File: src/rtl/counter_input_ctrl_pkg.sv
// Shared encodings and defaults for the counter input conditioning block.
package counter_input_ctrl_pkg;

  localparam logic [1:0] ST_PAUSE = 2'd0;
  localparam logic [1:0] ST_RUN   = 2'd1;
  localparam logic [1:0] ST_LOAD  = 2'd2;

  localparam int DEB_CYCLES_DEF = 16;
  localparam int DIV_DEF        = 100;

  typedef struct packed {
    logic       en;
    logic       in;
    logic       dir;
    logic [3:0] data;
    logic       running;
  } ctrl_out_t;

endpackage

File: src/rtl/counter_input_ctrl_if.sv
// Raw button in, one-cycle press pulse out, between the controller and a debouncer.
interface counter_input_ctrl_if;
  logic raw;
  logic pulse;

  modport deb  (input raw, output pulse);
  modport ctrl (output raw, input pulse);
endinterface

File: src/rtl/counter_input_ctrl_btn_debounce.sv
// Two-flop synchronizer, stable-sample debounce and rising-edge press pulse for one button.
module btn_debounce
  import counter_input_ctrl_pkg::*;
#(
  parameter int DEB_CYCLES = DEB_CYCLES_DEF
) (
  input logic               clk,
  input logic               rst_n,
  counter_input_ctrl_if.deb btn
);

  localparam int CW = $clog2(DEB_CYCLES + 1);
  localparam logic [CW-1:0] CNT_LAST = CW'(DEB_CYCLES - 1);

  logic          sync1_q, sync1_d;
  logic          sync2_q, sync2_d;
  logic          level_q, level_d;
  logic          level_prev_q, level_prev_d;
  logic          pulse_q, pulse_d;
  logic [CW-1:0] cnt_q, cnt_d;

  always_comb begin
    sync1_d      = btn.raw;
    sync2_d      = sync1_q;
    level_d      = level_q;
    cnt_d        = cnt_q;
    // any sample agreeing with the accepted level restarts the stability count
    if (sync2_q == level_q) begin
      cnt_d = '0;
    end else if (cnt_q == CNT_LAST) begin
      level_d = sync2_q;
      cnt_d   = '0;
    end else begin
      cnt_d = cnt_q + CW'(1);
    end
    level_prev_d = level_q;
    pulse_d      = level_q & ~level_prev_q;
  end

  always_ff @(posedge clk) begin
    if (!rst_n) begin
      sync1_q      <= 1'b0;
      sync2_q      <= 1'b0;
      level_q      <= 1'b0;
      level_prev_q <= 1'b0;
      pulse_q      <= 1'b0;
      cnt_q        <= '0;
    end else begin
      sync1_q      <= sync1_d;
      sync2_q      <= sync2_d;
      level_q      <= level_d;
      level_prev_q <= level_prev_d;
      pulse_q      <= pulse_d;
      cnt_q        <= cnt_d;
    end
  end

  assign btn.pulse = pulse_q;

endmodule

File: src/rtl/counter_input_ctrl.sv
// Turns raw buttons/switches into registered en/in/dir/data strobes for the up/down load counter.
//   state    | meaning
//   PAUSE    | idle, no strobes, prescaler held at 0
//   RUN      | prescaler running, en strobe every DIV cycles
//   LOAD     | single cycle en=1,in=1, then back to PAUSE or RUN
module counter_input_ctrl
  import counter_input_ctrl_pkg::*;
#(
  parameter int DEB_CYCLES = DEB_CYCLES_DEF,
  parameter int DIV        = DIV_DEF
) (
  input  logic       clk,
  input  logic       rst_n,
  input  logic       btn_en,
  input  logic       btn_load,
  input  logic       sw_dir,
  input  logic [3:0] sw_data,
  output logic       en,
  output logic       in,
  output logic       dir,
  output logic [3:0] data,
  output logic       running
);

  localparam int PW = $clog2(DIV);
  localparam logic [PW-1:0] PRESC_LAST = PW'(DIV - 1);

  counter_input_ctrl_if en_btn_if ();
  counter_input_ctrl_if load_btn_if ();

  assign en_btn_if.raw   = btn_en;
  assign load_btn_if.raw = btn_load;

  btn_debounce #(.DEB_CYCLES(DEB_CYCLES)) u_deb_en (
    .clk   (clk),
    .rst_n (rst_n),
    .btn   (en_btn_if)
  );

  btn_debounce #(.DEB_CYCLES(DEB_CYCLES)) u_deb_load (
    .clk   (clk),
    .rst_n (rst_n),
    .btn   (load_btn_if)
  );

  logic [4:0]    sw_s1_q, sw_s1_d;
  logic [4:0]    sw_s2_q, sw_s2_d;
  logic [1:0]    state_q, state_d;
  logic [1:0]    ret_q, ret_d;
  logic [PW-1:0] presc_q, presc_d;
  ctrl_out_t     out_q, out_d;

  always_comb begin
    sw_s1_d = {sw_dir, sw_data};
    sw_s2_d = sw_s1_q;
    state_d = state_q;
    ret_d   = ret_q;
    presc_d = '0;
    case (state_q)
      ST_PAUSE, ST_RUN: begin
        // a load press wins over a simultaneous run/pause press
        if (load_btn_if.pulse) begin
          state_d = ST_LOAD;
          ret_d   = state_q;
        end else if (en_btn_if.pulse) begin
          state_d = (state_q == ST_RUN) ? ST_PAUSE : ST_RUN;
        end else if (state_q == ST_RUN) begin
          presc_d = (presc_q == PRESC_LAST) ? '0 : presc_q + PW'(1);
        end
      end
      ST_LOAD: state_d = ret_q;
      default: state_d = ST_PAUSE;
    endcase

    out_d         = out_q;
    out_d.dir     = sw_s2_q[4];
    out_d.running = (state_d == ST_RUN);
    out_d.in      = (state_d == ST_LOAD);
    out_d.en      = (state_d == ST_LOAD) || ((state_d == ST_RUN) && (presc_d == PRESC_LAST));
    if (state_d == ST_LOAD) begin
      out_d.data = sw_s2_q[3:0];
    end
  end

  always_ff @(posedge clk) begin
    if (!rst_n) begin
      sw_s1_q <= '0;
      sw_s2_q <= '0;
      state_q <= ST_PAUSE;
      ret_q   <= ST_PAUSE;
      presc_q <= '0;
      out_q   <= '0;
    end else begin
      sw_s1_q <= sw_s1_d;
      sw_s2_q <= sw_s2_d;
      state_q <= state_d;
      ret_q   <= ret_d;
      presc_q <= presc_d;
      out_q   <= out_d;
    end
  end

  assign en      = out_q.en;
  assign in      = out_q.in;
  assign dir     = out_q.dir;
  assign data    = out_q.data;
  assign running = out_q.running;

endmodule

File: config.mk
export PLATFORM = asap7
export DESIGN_NAME = counter_input_ctrl
export DESIGN_NICKNAME = d
export VERILOG_FILES = /design/src/rtl/counter_input_ctrl_pkg.sv /design/src/rtl/counter_input_ctrl_if.sv /design/src/rtl/counter_input_ctrl_btn_debounce.sv /design/src/rtl/counter_input_ctrl.sv
export SDC_FILE = /design/constraint.sdc
export NUM_CORES = 1
export LEC_CHECK = 0
export BUFFER_PORTS_ARGS = -buffer_cell BUFx2_ASAP7_75t_R
export CORE_MARGIN = 2
export CORE_UTILIZATION = 50
export CORNER = TC
export CTS_CLUSTER_DIAMETER = 10
export DETAILED_ROUTE_END_ITERATION = 10
export MAX_ROUTING_LAYER = M5
export PLACE_DENSITY = 0.68
export SYNTH_ARGS = -nofsm -noshare
export SYNTH_HDL_FRONTEND = slang
export SYNTH_HIERARCHICAL = 1
export SYNTH_MINIMUM_KEEP_SIZE = 0
export SYNTH_SLANG_ARGS = --single-unit
File: constraint.sdc
# times in ps, capacitances in fF
create_clock -name clk -period 510 [get_ports clk]
set_input_delay 76.5 -clock clk [delete_from_list [all_inputs] [get_ports clk]]
set_output_delay 76.5 -clock clk [all_outputs]
set_load 5 [all_outputs]
Yosys cells after proc, flatten, opt, wreduce, memory -nomap -nowiden. Index checks and enable logic that the tools add are counted.

Register bits after elaboration: 49. Output and inout bits: 8.

$add $sub $neg: 3. Reduce and logical (&&, ||, !) cells: 9. Equality and inequality tests: 10. Bitwise gates (word level): 7. Mux-type cells: 9.

Operators by type and width (count): $mux W7 (5); $eq A7 B7 Y1 const B (2); $add A5 B1 Y5 const B (2); $eq A5 B4 Y1 const B (2); $add A7 B1 Y7 const B (1); $reduce_and A2 Y1 (3); $reduce_or A3 Y1 (2); $not A1 Y1 (5); $eq A2 B1 Y1 const B (2); $eq A2 B2 Y1 const B (2); $mux W2 (2); $pmux W2 S2 (1); $and A1 B1 Y1 (2); $eq A1 B1 Y1 (2); $logic_not A2 Y1 (1); $reduce_or A2 Y1 (1); $logic_and A1 B1 Y1 (1); $logic_or A1 B1 Y1 (1); $mux W1 (1).

Depth between registers and ports, before layout. Gate-level depths: netlist (run 1).

Word-level depth: 9. Depth in mapped cells: 6.

Cells and area by module. The synthesis (run 1) kept the hierarchy.

By module, submodules not included: counter_input_ctrl (area an instance 15.746 µm², seq. area each 8.456 µm², instances 1, cells each 108); btn_debounce (area an instance 5.118 µm², seq. area each 2.916 µm², instances 2, cells each 35).

Worst setup path before layout (run 1). No wires, ideal clock.

Path kind: reg2reg. From: reg presc_q[1]. To: reg out_q, in the netlist en. Library setup time: 17.0 ps. Data arrival time: 233.0 ps. Required time: 493.0 ps. Clock period less this slack: 250.0 ps. Path slack: 260.0 ps. Stages on the path, launching flop included: 7. Cell sequence: DFFHQNx1 > BUFx6f > OR5x1 > XOR2x2 > OA211x2 > BUFx6f > AO21x2.

Word-level cells in the longest chain between the ends: 9. Elaborated cells on any way between the ends: 10. Classes of those cells: 1 x add/sub; 2 x eq/ne; 5 x mux; 2 x reduce/logical.

RTL lines: from (decl) (line counter_input_ctrl.sv:50) `logic [PW-1:0] presc_q, presc_d;`; from (signal assigned) (line counter_input_ctrl.sv:98) `presc_q <= presc_d;`; $add A7 B1 Y7 or $eq A7 B7 Y1 (tied branches) (line counter_input_ctrl.sv:68) `presc_d = (presc_q == PRESC_LAST) ? '0 : presc_q + PW'(1);`; $mux W7 * (line counter_input_ctrl.sv:68); $mux W7 * (line counter_input_ctrl.sv:67) `end else if (state_q == ST_RUN) begin`; $mux W7 * (line counter_input_ctrl.sv:65) `end else if (en_btn_if.pulse) begin`; $mux W7 * (line counter_input_ctrl.sv:62) `if (load_btn_if.pulse) begin`; $mux W7 * (line counter_input_ctrl.sv:59) `case (state_q)`; $eq A7 B7 Y1 * (line counter_input_ctrl.sv:79) `out_d.en = (state_d == ST_LOAD) || ((state_d == ST_RUN) && (presc_d == PRESC_LAST));`; $logic_and A1 B1 Y1 * (line counter_input_ctrl.sv:79); $logic_or A1 B1 Y1 * (line counter_input_ctrl.sv:79); to (signal assigned) (line counter_input_ctrl.sv:99) `out_q <= out_d;`; to (decl) (line counter_input_ctrl.sv:51) `ctrl_out_t out_q, out_d;`.

Every way passes the cells marked *; elsewhere a longest branch is shown, timed or not. A chain may end at the register's enable or synchronous reset.

Worst setup path in the final report (run 1). Ends and elaborated chain as after synthesis.

==> results of run 1 <==
## critical path: stages, from the launching register on
cell      delay (ps)
DFFHQNx1          84
OR5x1             71
XOR2x2            43
OA211x2           28
AO21x2            20
## area by class of cell
class | instances | share of cell area
tap | 52 | 0.0522
clock buffer | 6 | 0.0196
multi-input combinational | 101 | 0.349
inverter | 22 | 0.0331
clock inverter | 2 | 0.0136
timing repair buffer | 16 | 0.0402
sequential | 49 | 0.492
## cell usage in the layout, fill, tap and decap left out
cell type / n
DFFHQNx1: 49
INVx1: 22
BUFx2: 21
AND3x1: 19
AND2x2: 18
NOR2x1: 13
NAND2x1: 10
OA211x2: 8
XOR2x2: 6
OR3x1: 5
OAI21x1: 5
OR4x1: 3
AO21x2: 3
AO32x1: 2
AND4x1: 2
XNOR2x2: 1
NAND3x1: 1
OR5x1: 1
OR2x2: 1
OA21x2: 1
AOI21x1: 1
AOI211x1: 1
INVx3: 1
BUFx10: 1
CKINVDCx5p33: 1
## cells by family after synthesis
| kind of cell | synth area share |
|---|---|
| DFF | 0.550 |
| AOI/OAI and AO/OA | 0.0943 |
| and+or+nand+nor | 0.253 |
| xor gates and xnor gates | 0.0432 |
| buffers and inverters | 0.0600 |
## final timing paths
check / startpoint / endpoint / depth (start not counted)
setup / recovery: presc_q[1] / en / 4
hold / removal: sw_data[2] / sw_s1_q[2] / 2
setup reg to reg: presc_q[1] / en / 4
hold reg to reg: sw_s1_q[2] / sw_s2_q[2] / 1
## registers in the layout, indices dropped and copies added (netlist names), 2 cells and up
signal,count
u_deb_en/cnt_q,5
state_q,2
u_deb_load/cnt_q,5
ret_q,2
sw_s1_q,5
sw_s2_q,5
data,4
presc_q,7
## where the power goes
group | total (mW) | internal (mW) | switching, mW
Clock | 0.0580 | 0.0207 | 0.0373
Sequential | 0.115 | 0.114 | 0.000906
Combinational | 0.00526 | 0.00269 | 0.00256
## routing by layer
layer | part of all wire | GRT usage | up-vias
M4 | 0.073 | 0.0196 | 16
M7 | 0 | - | -
M6 | 0 | - | 0
M2 | 0.41 | 0.0704 | 695
M5 | 0.030 | 0.0122 | 0
M3 | 0.48 | 0.0700 | 48
M1 | - | - | 611
==> results.md, run 1 <==
- R2r setup slk: approximately 250 ps
- Die H: 11.2 um
- Port bufs: 16
- Drt wl/cell: roughly 1.3 um
- I/O Pins: 17
- # clock sinks: around 50
- Syn nets: 187
- DP Area: between 20 and 30 sq um
- Synth cell types: 24
- Endpoints failing hold: 0
- # nets final: roughly 200
- Status: complete, no violations
- Clock buffer depth: 2
- DP HPWL: roughly 250 um
- Clock H-tree levels: 2
- Worst Path Arrival: 302 ps
- Setup bufs post-CTS: 0
- Min cycle time layout: roughly 260 ps
- Final Instance Area: between 20 and 30 sq um
- Max IR drop VDD: 1270 uV
- Drt first pass iters: 2
- Critical setup path kind: reg2reg
- Post-synth ARST share: 0
- Count leader, synth: DFFHQNx1
- Reg clk slew, reported paths: between 40 and 50 ps
- Pwr dens: a little over 6000 mW/mm^2
- Crit. End Element: flop
- Total core area: approximately 50 sq um
- Standard-cell rows: 26
- Dpl ws: about 240 ps
- Fillers: around 260
- Total CTS buffers: 5
- Largest net degree at the start of global routing: 33
- Synth area leaders: DFFHQNx1, AND3x1, AND2x2
- Clk Latency, worst-skew pair: about 57 ps
- Root cell of the clock tree: BUFx2
- Multi-input gate area: 10.1 sq um
- Starting Density: 0.519
- Layout area overhead: 11.7%
- Seq/Total Area, Yosys: 0.550
- Post-synth top area share: 0.550
- Finished Layout Cells: 248
- Starting DRT DRC Count: 81
- DR WL M4: approximately 24 um
- Die width: approximately 11 um
- M2 Wirelength: about 130 um
- Overall power: 0.178 mW
- Ant diodes: 0
- MaxCap Viol Count: 0
- Vias: between 1,000 and 1,500
- CTS tree: built
- FF+latch area: 14.3 sq um
- Cell area after synthesis: roughly 26 sq um
- Via-to-Cell Ratio: 5.52
- Max Freq: a little under 4000 MHz
- Worst hold path type: in2reg
- Final Util: 0.580
- Syn Inst Count: about 180
- Fin crit share: 0.502
- Post-DRT Antenna Nets: 0
- Final Wtd Congestion: ~0.60
- Hold bufs inserted after CTS: 0
- Setup tns final: 0 ps
- Crit Path Max Fanout: 7
- M3 wire length: ~160 um
- Final wirelength: 328 um
- Die ar.: approximately 130 sq um
- Inst Count DP: 240
- Synth Flop Type: DFFHQNx1
- Most frequent cells after synthesis: DFFHQNx1, INVx1, AND3x1
- Drc violations: 0
- Fraction of layout cells with a size suffix above 1: 0.316
- Post_cts resized: 0
- Area leader, netlist: DFFHQNx1
- Yosys warns: 34
- Final WS setup: 254 ps
- Required @ worst endpoint: 556 ps
- WHS: 28.2 ps
- Vias in the first global route: between 1,000 and 1,500
- Worst slew pin tran: a little under 100 ps
- GRT Total Usage: 0.0458
- Unrepaired setup endpoints after global routing: no
- Synth Register Bits: a little under 50
- First-pass GRT wire length: 581 um
- Leak pwr: around 25 nW
- Syn Area/Cell: around 0.15 sq um
- Gr ovfl total: 0
- Slew headroom: 0.693
- Clock Skew: 6.49 ps
- Startpoint types: flop
- Max-slew violations: 0
- Final setup viols: 0
Note: power is estimated with default switching activity, not from simulation.
==> run 2, diff against run 1 <==
--- a/config.mk
+++ b/config.mk
@@ -5,6 +5,7 @@
 export SDC_FILE = /design/constraint.sdc
 export NUM_CORES = 1
 export LEC_CHECK = 0
+export ABC_AREA = 1
 export BUFFER_PORTS_ARGS = -buffer_cell BUFx2_ASAP7_75t_R
 export CORE_MARGIN = 2
 export CORE_UTILIZATION = 50
@@ -12,7 +13,7 @@
 export CTS_CLUSTER_DIAMETER = 10
 export DETAILED_ROUTE_END_ITERATION = 10
 export MAX_ROUTING_LAYER = M5
-export PLACE_DENSITY = 0.68
+export PLACE_DENSITY = 0.71
 export SYNTH_ARGS = -nofsm -noshare
 export SYNTH_HDL_FRONTEND = slang
 export SYNTH_HIERARCHICAL = 1
==> constraint.sdc (replaced) <==
# times in ps, capacitances in fF
create_clock -name clk -period 213 [get_ports clk]
set_input_delay 31.95 -clock clk [delete_from_list [all_inputs] [get_ports clk]]
set_output_delay 31.95 -clock clk [all_outputs]
set_load 5 [all_outputs]
==> run 2 against run 1 <==
Effect of this change: the run now ends with negative setup slack unresolved; clock power grew 130%; via count rose by 12%; critical path depth up 3; sequential share of layout area fell by 8.9 points; worst setup slack lost 260 ps; non-clock buffer count up 23; global-route usage decreased by 0.28 points; routed wire length grew 8.2%; die area increased by 10%.
==> results.md, run 2 <==
- Multi-input gate area: 14.3 sq um (+41%)
- Startpoint types: flop
- Endpoints failing hold: 0 (unchanged)
- Drt first pass iters: 2 (unchanged)
- # nets final: 262 (+28%)
- MaxCap Viol Count: 0 (unchanged)
- Most frequent cells after synthesis: DFFHQNx1, INVx1, NOR2x1
- Reg clk slew, reported paths: 45 ps (-3 ps)
- Required @ worst endpoint: 258 ps (-298 ps)
- Vias in the first global route: 1,506 (+9.4%)
- Final wirelength: 355 um (+8.2%)
- Hold Path Stages: 3 (+1)
- Hold EP: u_deb_en/level_prev_d
- Drc violations: 0 (unchanged)
- Cell depth of the worst flop-to-flop path: 7 (+3)
- Standard-cell rows: 28 (+7.7%)
- Crit Path Max Fanout: 8 (+1)
- Total core area: 58.0 sq um (+16%)
- Vias: 1,528 (+12%)
- Fillers: 287 (+9.5%)
- Cell area after synthesis: 30.2 sq um (+16%)
- Dpl ws: 1.33 ps (-241 ps)
- Synth cell types: 24 (unchanged)
- Synth Flop Type: DFFHQNx1
- Largest register FFs: 7 (unchanged)
- Reg-to-Reg End: data[0]
- Unrepaired setup endpoints after global routing: yes
- Leak pwr: 31.9 nW (+26%)
- Min cycle time layout: 216 ps (-39.9 ps)
- Worst slew pin tran: 56.3 ps (-41.9 ps)
- Total CTS buffers: 5 (unchanged)
- Synth Register Bits: 49 (unchanged)
- Critical setup path kind: reg2reg
- Synth area leaders: DFFHQNx1, NOR2x1, NOR2x2
- Clock Skew: 5.50 ps (-0.987 ps)
- FF+latch area: 14.3 sq um (+0.10%)
- Clk Latency, worst-skew pair: 57 ps (about the same)
- Syn nets: 218 (+17%)
- Post-synth top area share: 0.474 (-0.0763)
- I/O Pins: 17 (unchanged)
- Via-to-Cell Ratio: 4.93 (-11%)
- First-pass GRT wire length: 598 um (+2.9%)
- Fraction of layout cells with a size suffix above 1: 0.425 (+0.109)
- Pwr dens: 12,100 mW/mm^2 (+98%)
- Count leader, synth: DFFHQNx1
- Status: complete, but fails checks
- Starting DRT DRC Count: 18 (-78%)
- Setup tns final: -10.8 ps (-10.8 ps)
- Max Freq: 4630 MHz (+18%)
- R2r setup slk: -3 ps (-257 ps)
- Largest net degree at the start of global routing: 16 (-52%)
- Seq/Total Area, Yosys: 0.474 (-0.0763)
- Drt wl/cell: 1.15 um (-13%)
- Syn Area/Cell: 0.144 sq um (-1.1%)
- Max IR drop VDD: 3270 uV (+160%)
- Area leader, netlist: DFFHQNx1
- Finished Layout Cells: 310 (+25%)
- Die ar.: 138 sq um (+10%)
- Fin crit share: 1.01 (+0.513)
- Post-DRT Antenna Nets: 0 (unchanged)
- Commonest non-fill, non-tap cell in the layout: DFFHQNx1
- Worst R2R Start: state_q[0]
- Layout area overhead: 17.6%
- Max-slew violations: 0 (unchanged)
- Slew headroom: 0.824 (+0.131)
- Worst hold path type: in2reg
- GRT Total Usage: 0.0430 (-0.00281)
- DP HPWL: 276 um (+11%)
- Final WS setup: -3.16 ps (-257 ps)
- Clock H-tree levels: 2 (unchanged)
- Root cell of the clock tree: BUFx2
- Ant diodes: 0 (unchanged)
- Crit. End Element: flop
- Hold Path Origin: rst_n
- Inst Count DP: 287 (+20%)
- CTS tree: built
- Worst Path Arrival: 262 ps (-40 ps)
- Most frequent cells in the layout: DFFHQNx1, BUFx2, INVx1
- Port bufs: 16 (unchanged)
- Gr ovfl total: 0 (unchanged)
- Die width: 11.8 um (+5.0%)
- Post-synth ARST share: 0 (unchanged)
- Starting Density: 0.520 (+0.00114)
- Yosys warns: 34 (unchanged)
- Die H: 11.8 um (+5.0%)
- Final setup viols: 4 (+4)
- Top reg by flops: presc_q
- Clock buffer depth: 2 (unchanged)
- Syn Inst Count: 209 (+17%)
- # clock sinks: 49 (unchanged)
- Final Wtd Congestion: 0.549 (-7.9%)
- Failing checks: negative setup slack
-- run 2: cell types whose count changed after synthesis, sizes merged, moves of 4 or more --
cell and change:
AND2 +4, AND3 -12, AOI21 +4, BUF -4
INV +13, NAND2 +9, NOR2 +25, OA211 -8
OAI21 +4, OR3 -4
-- run 2: cells by family after synthesis --
| kind of cell | count (synthesis) | synth area share |
|---|---|---|
| and+or+nand+nor | 95 | 0.345 |
| DFF | 49 | 0.474 |
| buffers and inverters | 37 | 0.0575 |
| AOI/OAI and AO/OA | 17 | 0.0643 |
| xor gates and xnor gates | 11 | 0.0594 |
-- run 2: area by class of cell --
cell class / count / share of cell area
clock inverters: 1 / 0.00329
well taps: 56 / 0.0460
clock buffers: 7 / 0.0169
repair buffers: 39 / 0.0838
flip-flops and latches: 49 / 0.403
multi-input cells: 123 / 0.402
inverters: 35 / 0.0448
-- run 2: how the worst max path moves through the flow --
| stage | startpoint | endpoint | slack [ps] | cells past startpoint |
|---|---|---|---|---|
| after floorplan | presc_q[0] | presc_q[6] | 0.4 | 5 |
| after global placement | state_q[1] | data[2] | 5 | 6 |
| after detailed placement | state_q[0] | data[0] | 1 | 7 |
| after CTS | state_q[0] | data[0] | -3 | 7 |
| after global routing | state_q[0] | data[0] | -12 | 7 |
| final | state_q[0] | data[0] | -3 | 7 |
-- run 2: routing by layer --
metal / vias to the layer above / global-route usage / routed length, um
M7: - / - / 0
M6: 0 / - / 0
M5: 0 / 0.0146 / 16
M4: 10 / 0.0171 / 20
M3: 32 / 0.0605 / 161
M2: 778 / 0.0701 / 157
M1: 708 / - / -
-- run 2: repair_timing --
item,CTS,global route
pin swaps,0,1
gates resized for setup,0,2
hold endpoints to repair,7,7
setup endpoints to repair,5,8
hold buffers,7,7
setup buffers,0,1
-- run 2: metrics by stage --
stage	hold WS, ps	util	power, mW	area [sq um]
after CTS	0.382	0.600	0.431	34.8
after detailed placement	49.1	0.578	0.306	33.5
after floorplan	33.8	-	0.301	30.2
after global routing	2.58	0.612	0.443	35.5
final	3.05	0.612	0.430	35.5
after global placement	48.4	0.578	0.306	33.5
-- run 2: where the power goes --
part           switching, mW  internal (mW)  leakage (nW)
clock network         0.0885         0.0445         0.767
logic                 0.0112         0.0113          20.3
registers            0.00228          0.273          10.9
total                  0.102          0.328          31.9
-- run 2: critical path: stages, from the launching register on --
cell and delay [ps]:
DFFHQNx1 79, INVx4 15, NAND2x2 17, AOI21x1 12
AOI21x1 22, NAND2x2 21, AND2x2 28, NOR2x2 10
==> run 3, diff against run 2 <==
--- a/config.mk
+++ b/config.mk
@@ -14,6 +14,7 @@
 export DETAILED_ROUTE_END_ITERATION = 10
 export MAX_ROUTING_LAYER = M5
 export PLACE_DENSITY = 0.71
+export SETUP_SLACK_MARGIN = 40.0
 export SYNTH_ARGS = -nofsm -noshare
 export SYNTH_HDL_FRONTEND = slang
 export SYNTH_HIERARCHICAL = 1
==> run 3 against run 2 <==
Effect of this change: the flow still finishes with violations (negative setup slack); highest routed layer unchanged; critical endpoint is now data[3]; critical path depth unchanged; clock skew increased by 0.63 ps; sequential share of layout area decreased by 1.8 points.
==> results.md, run 3 (same netlist as run 2, synthesis figures left out) <==
- Largest register FFs: 7 (unchanged)
- Max-slew violations: 0 (unchanged)
- Crit Path Max Fanout: 8 (unchanged)
- Min cycle time layout: 215 ps (-0.728 ps)
- Crit. End Element: flop
- CTS tree: built
- GRT Total Usage: 0.0464 (+0.00335)
- Pwr dens: 11,800 mW/mm^2 (-2.6%)
- Die width: 11.8 um (unchanged)
- Max Freq: 4640 MHz (+0.34%)
- Standard-cell rows: 28 (unchanged)
- Starting Density: 0.520 (unchanged)
- Vias: 1,621 (+6.1%)
- Clock Power Share: 0.321 (+0.012)
- Post-DRT Antenna Nets: 0 (unchanged)
- Clock Skew: 6.14 ps (+0.633 ps)
- P_sw: 0.104 mW (+2.4%)
- CP bufs+invs: 1 (unchanged)
- CP top delay family: flip-flops
- Critical-path cell list: INVx4 > NAND2x2 > AOI21x1 > AOI21x1 > NAND2x2 > AND2x2 > NOR2x2
- Worst Path Arrival: 260 ps (about the same)
- # clock sinks: 49 (unchanged)
- Final Instance Area: 37.2 sq um (+4.8%)
- Startpoint types: flop
- Via-to-Cell Ratio: 5.02 (+1.8%)
- Final wirelength: 359 um (+1.1%)
- Slew headroom: 0.840 (+0.0156)
- Clock buffer depth: 2 (unchanged)
- Fin crit share: 1.01 (-0.00342)
- Commonest non-fill, non-tap cell in the layout: DFFHQNx1
- DP Area: 33.7 sq um (+0.61%)
- Drt first pass iters: 2 (unchanged)
- Final Wtd Congestion: 0.568 (+3.3%)
- WHS: 4.66 ps (+1.62 ps)
- Die ar.: 138 sq um (unchanged)
- Drt wl/cell: 1.11 um (-2.9%)
- Leak pwr: 36.2 nW (+13%)
- Unrepaired setup endpoints after global routing: yes
- Clk Latency, worst-skew pair: 57 ps (about the same)
- First-pass GRT wire length: 645 um (+7.9%)
- Logic pwr share: 0.054 (+0.002)
- Slowest cell on crit path: DFFHQNx1
- Internal power: 0.335 mW (+1.9%)
- # nets final: 275 (+5.0%)
- DP HPWL: 277 um (+0.40%)
- Crit-path max cell delay: 78 ps (about the same)
- MaxCap Viol Count: 0 (unchanged)
- Final setup viols: 3 (-1)
- Drc violations: 0 (unchanged)
- Endpoints failing hold: 0 (unchanged)
- Layout area overhead: 23.2%
- Total core area: 58.0 sq um (unchanged)
- Ant diodes: 0 (unchanged)
- Vias in the first global route: 1,636 (+8.6%)
- Most frequent cells in the layout: DFFHQNx1, BUFx3, INVx1, BUFx2, NOR2x1
- Worst hold path type: in2reg
- Die H: 11.8 um (unchanged)
- Root cell of the clock tree: BUFx2
- Switching part of the total: 0.238 (+0.000774)
- Failing checks: negative setup slack
- Top reg by flops: presc_q
- Final WS setup: -2.43 ps (+0.728 ps)
- Largest net degree at the start of global routing: 17 (+1)
- Port bufs: 16 (unchanged)
- Worst slew pin tran: 51.3 ps (-5.00 ps)
- Max IR drop VDD: 3700 uV (+13%)
- Final Util: 0.641 (+0.0292)
- Status: complete, but fails checks
- I/O Pins: 17 (unchanged)
- Total CTS buffers: 5 (unchanged)
- Critical setup path kind: reg2reg
- Reg clk slew, reported paths: 47 ps (+2 ps)
- Sequential share of power: 0.625 (-0.014)
- Fraction of layout cells with a size suffix above 1: 0.483 (+0.0579)
- Gr ovfl total: 0 (unchanged)
- Starting DRT DRC Count: 26 (+8)
- Clock H-tree levels: 2 (unchanged)
- Required @ worst endpoint: 258 ps (about the same)
[run 3: changes by cell type in the layout (fill, tap and decap cells not counted), moves of 2 or more]
cell,before,now
INVx5,0,2
INVx2,1,7
BUFx3,9,28
BUFx2,35,27
INVx1,33,27
BUFx6f,0,2
BUFx4f,2,0
[run 3: repair_timing]
item,in CTS,in global routing
gates resized for setup,13,3
setup buffers,13,1
hold endpoints to repair,7,3
hold buffers,11,3
endpoints found under the setup margin,27,30
pin swaps,5,6
[run 3: power groups by stage]
stage               clock network (mW)  logic, mW  registers, mW
floorplan                            0     0.0134          0.287
global placement                     0     0.0185          0.287
detailed placement                   0     0.0186          0.287
CTS                              0.144     0.0229          0.275
global route                     0.151     0.0249          0.275
finish                           0.141     0.0237          0.275
[run 3: tightest hold or removal path, stage by stage]
cell and delay [ps]:
BUFx2 27, OAI21x1 14, NOR2x2 10
[run 3: through the flow]
step / worst slack, ps / TNS (ps) / instances / total power, mW
6_report: -2.43 / -6.49 / 323 / 0.439
5_1_grt: -12.1 / -54.6 / 323 / 0.451
4_1_cts: -2.76 / -8.56 / 319 / 0.441
3_5_place_dp: 0.694 / 0 / 287 / 0.306
3_3_place_gp: 4.12 / 0 / 287 / 0.306
2_1_floorplan: 0.407 / 0 / 209 / 0.301
[run 3: area by class of cell]
type / instances / area, sq um
clock buffers: 6 / 0.569
clock inverters: 2 / 0.204
fillers: 309 / 20.8
inverters: 35 / 1.68
multi-input cells: 123 / 14.4
flip-flops and latches: 49 / 14.3
well taps: 56 / 1.63
repair buffers: 52 / 4.34
[run 3: per-layer routing]
layer,wire length (um),vias to the layer above,GRT usage
M7,0,-,-
M6,0,0,-
M5,13,0,0.0131
M4,21,13,0.0174
M3,179,35,0.0736
M2,145,841,0.0691
M1,-,732,-
[run 3: worst paths after layout]
check	endpoint	slack [ps]	depth (start not counted)	startpoint
setup / recovery	data[3]	-2	7	state_q[0]
hold / removal	u_deb_load/level_prev_d	5	3	rst_n
setup reg to reg	data[3]	-2	7	state_q[0]
hold reg to reg	sw_s2_q[4]	44	1	sw_s1_q[4]
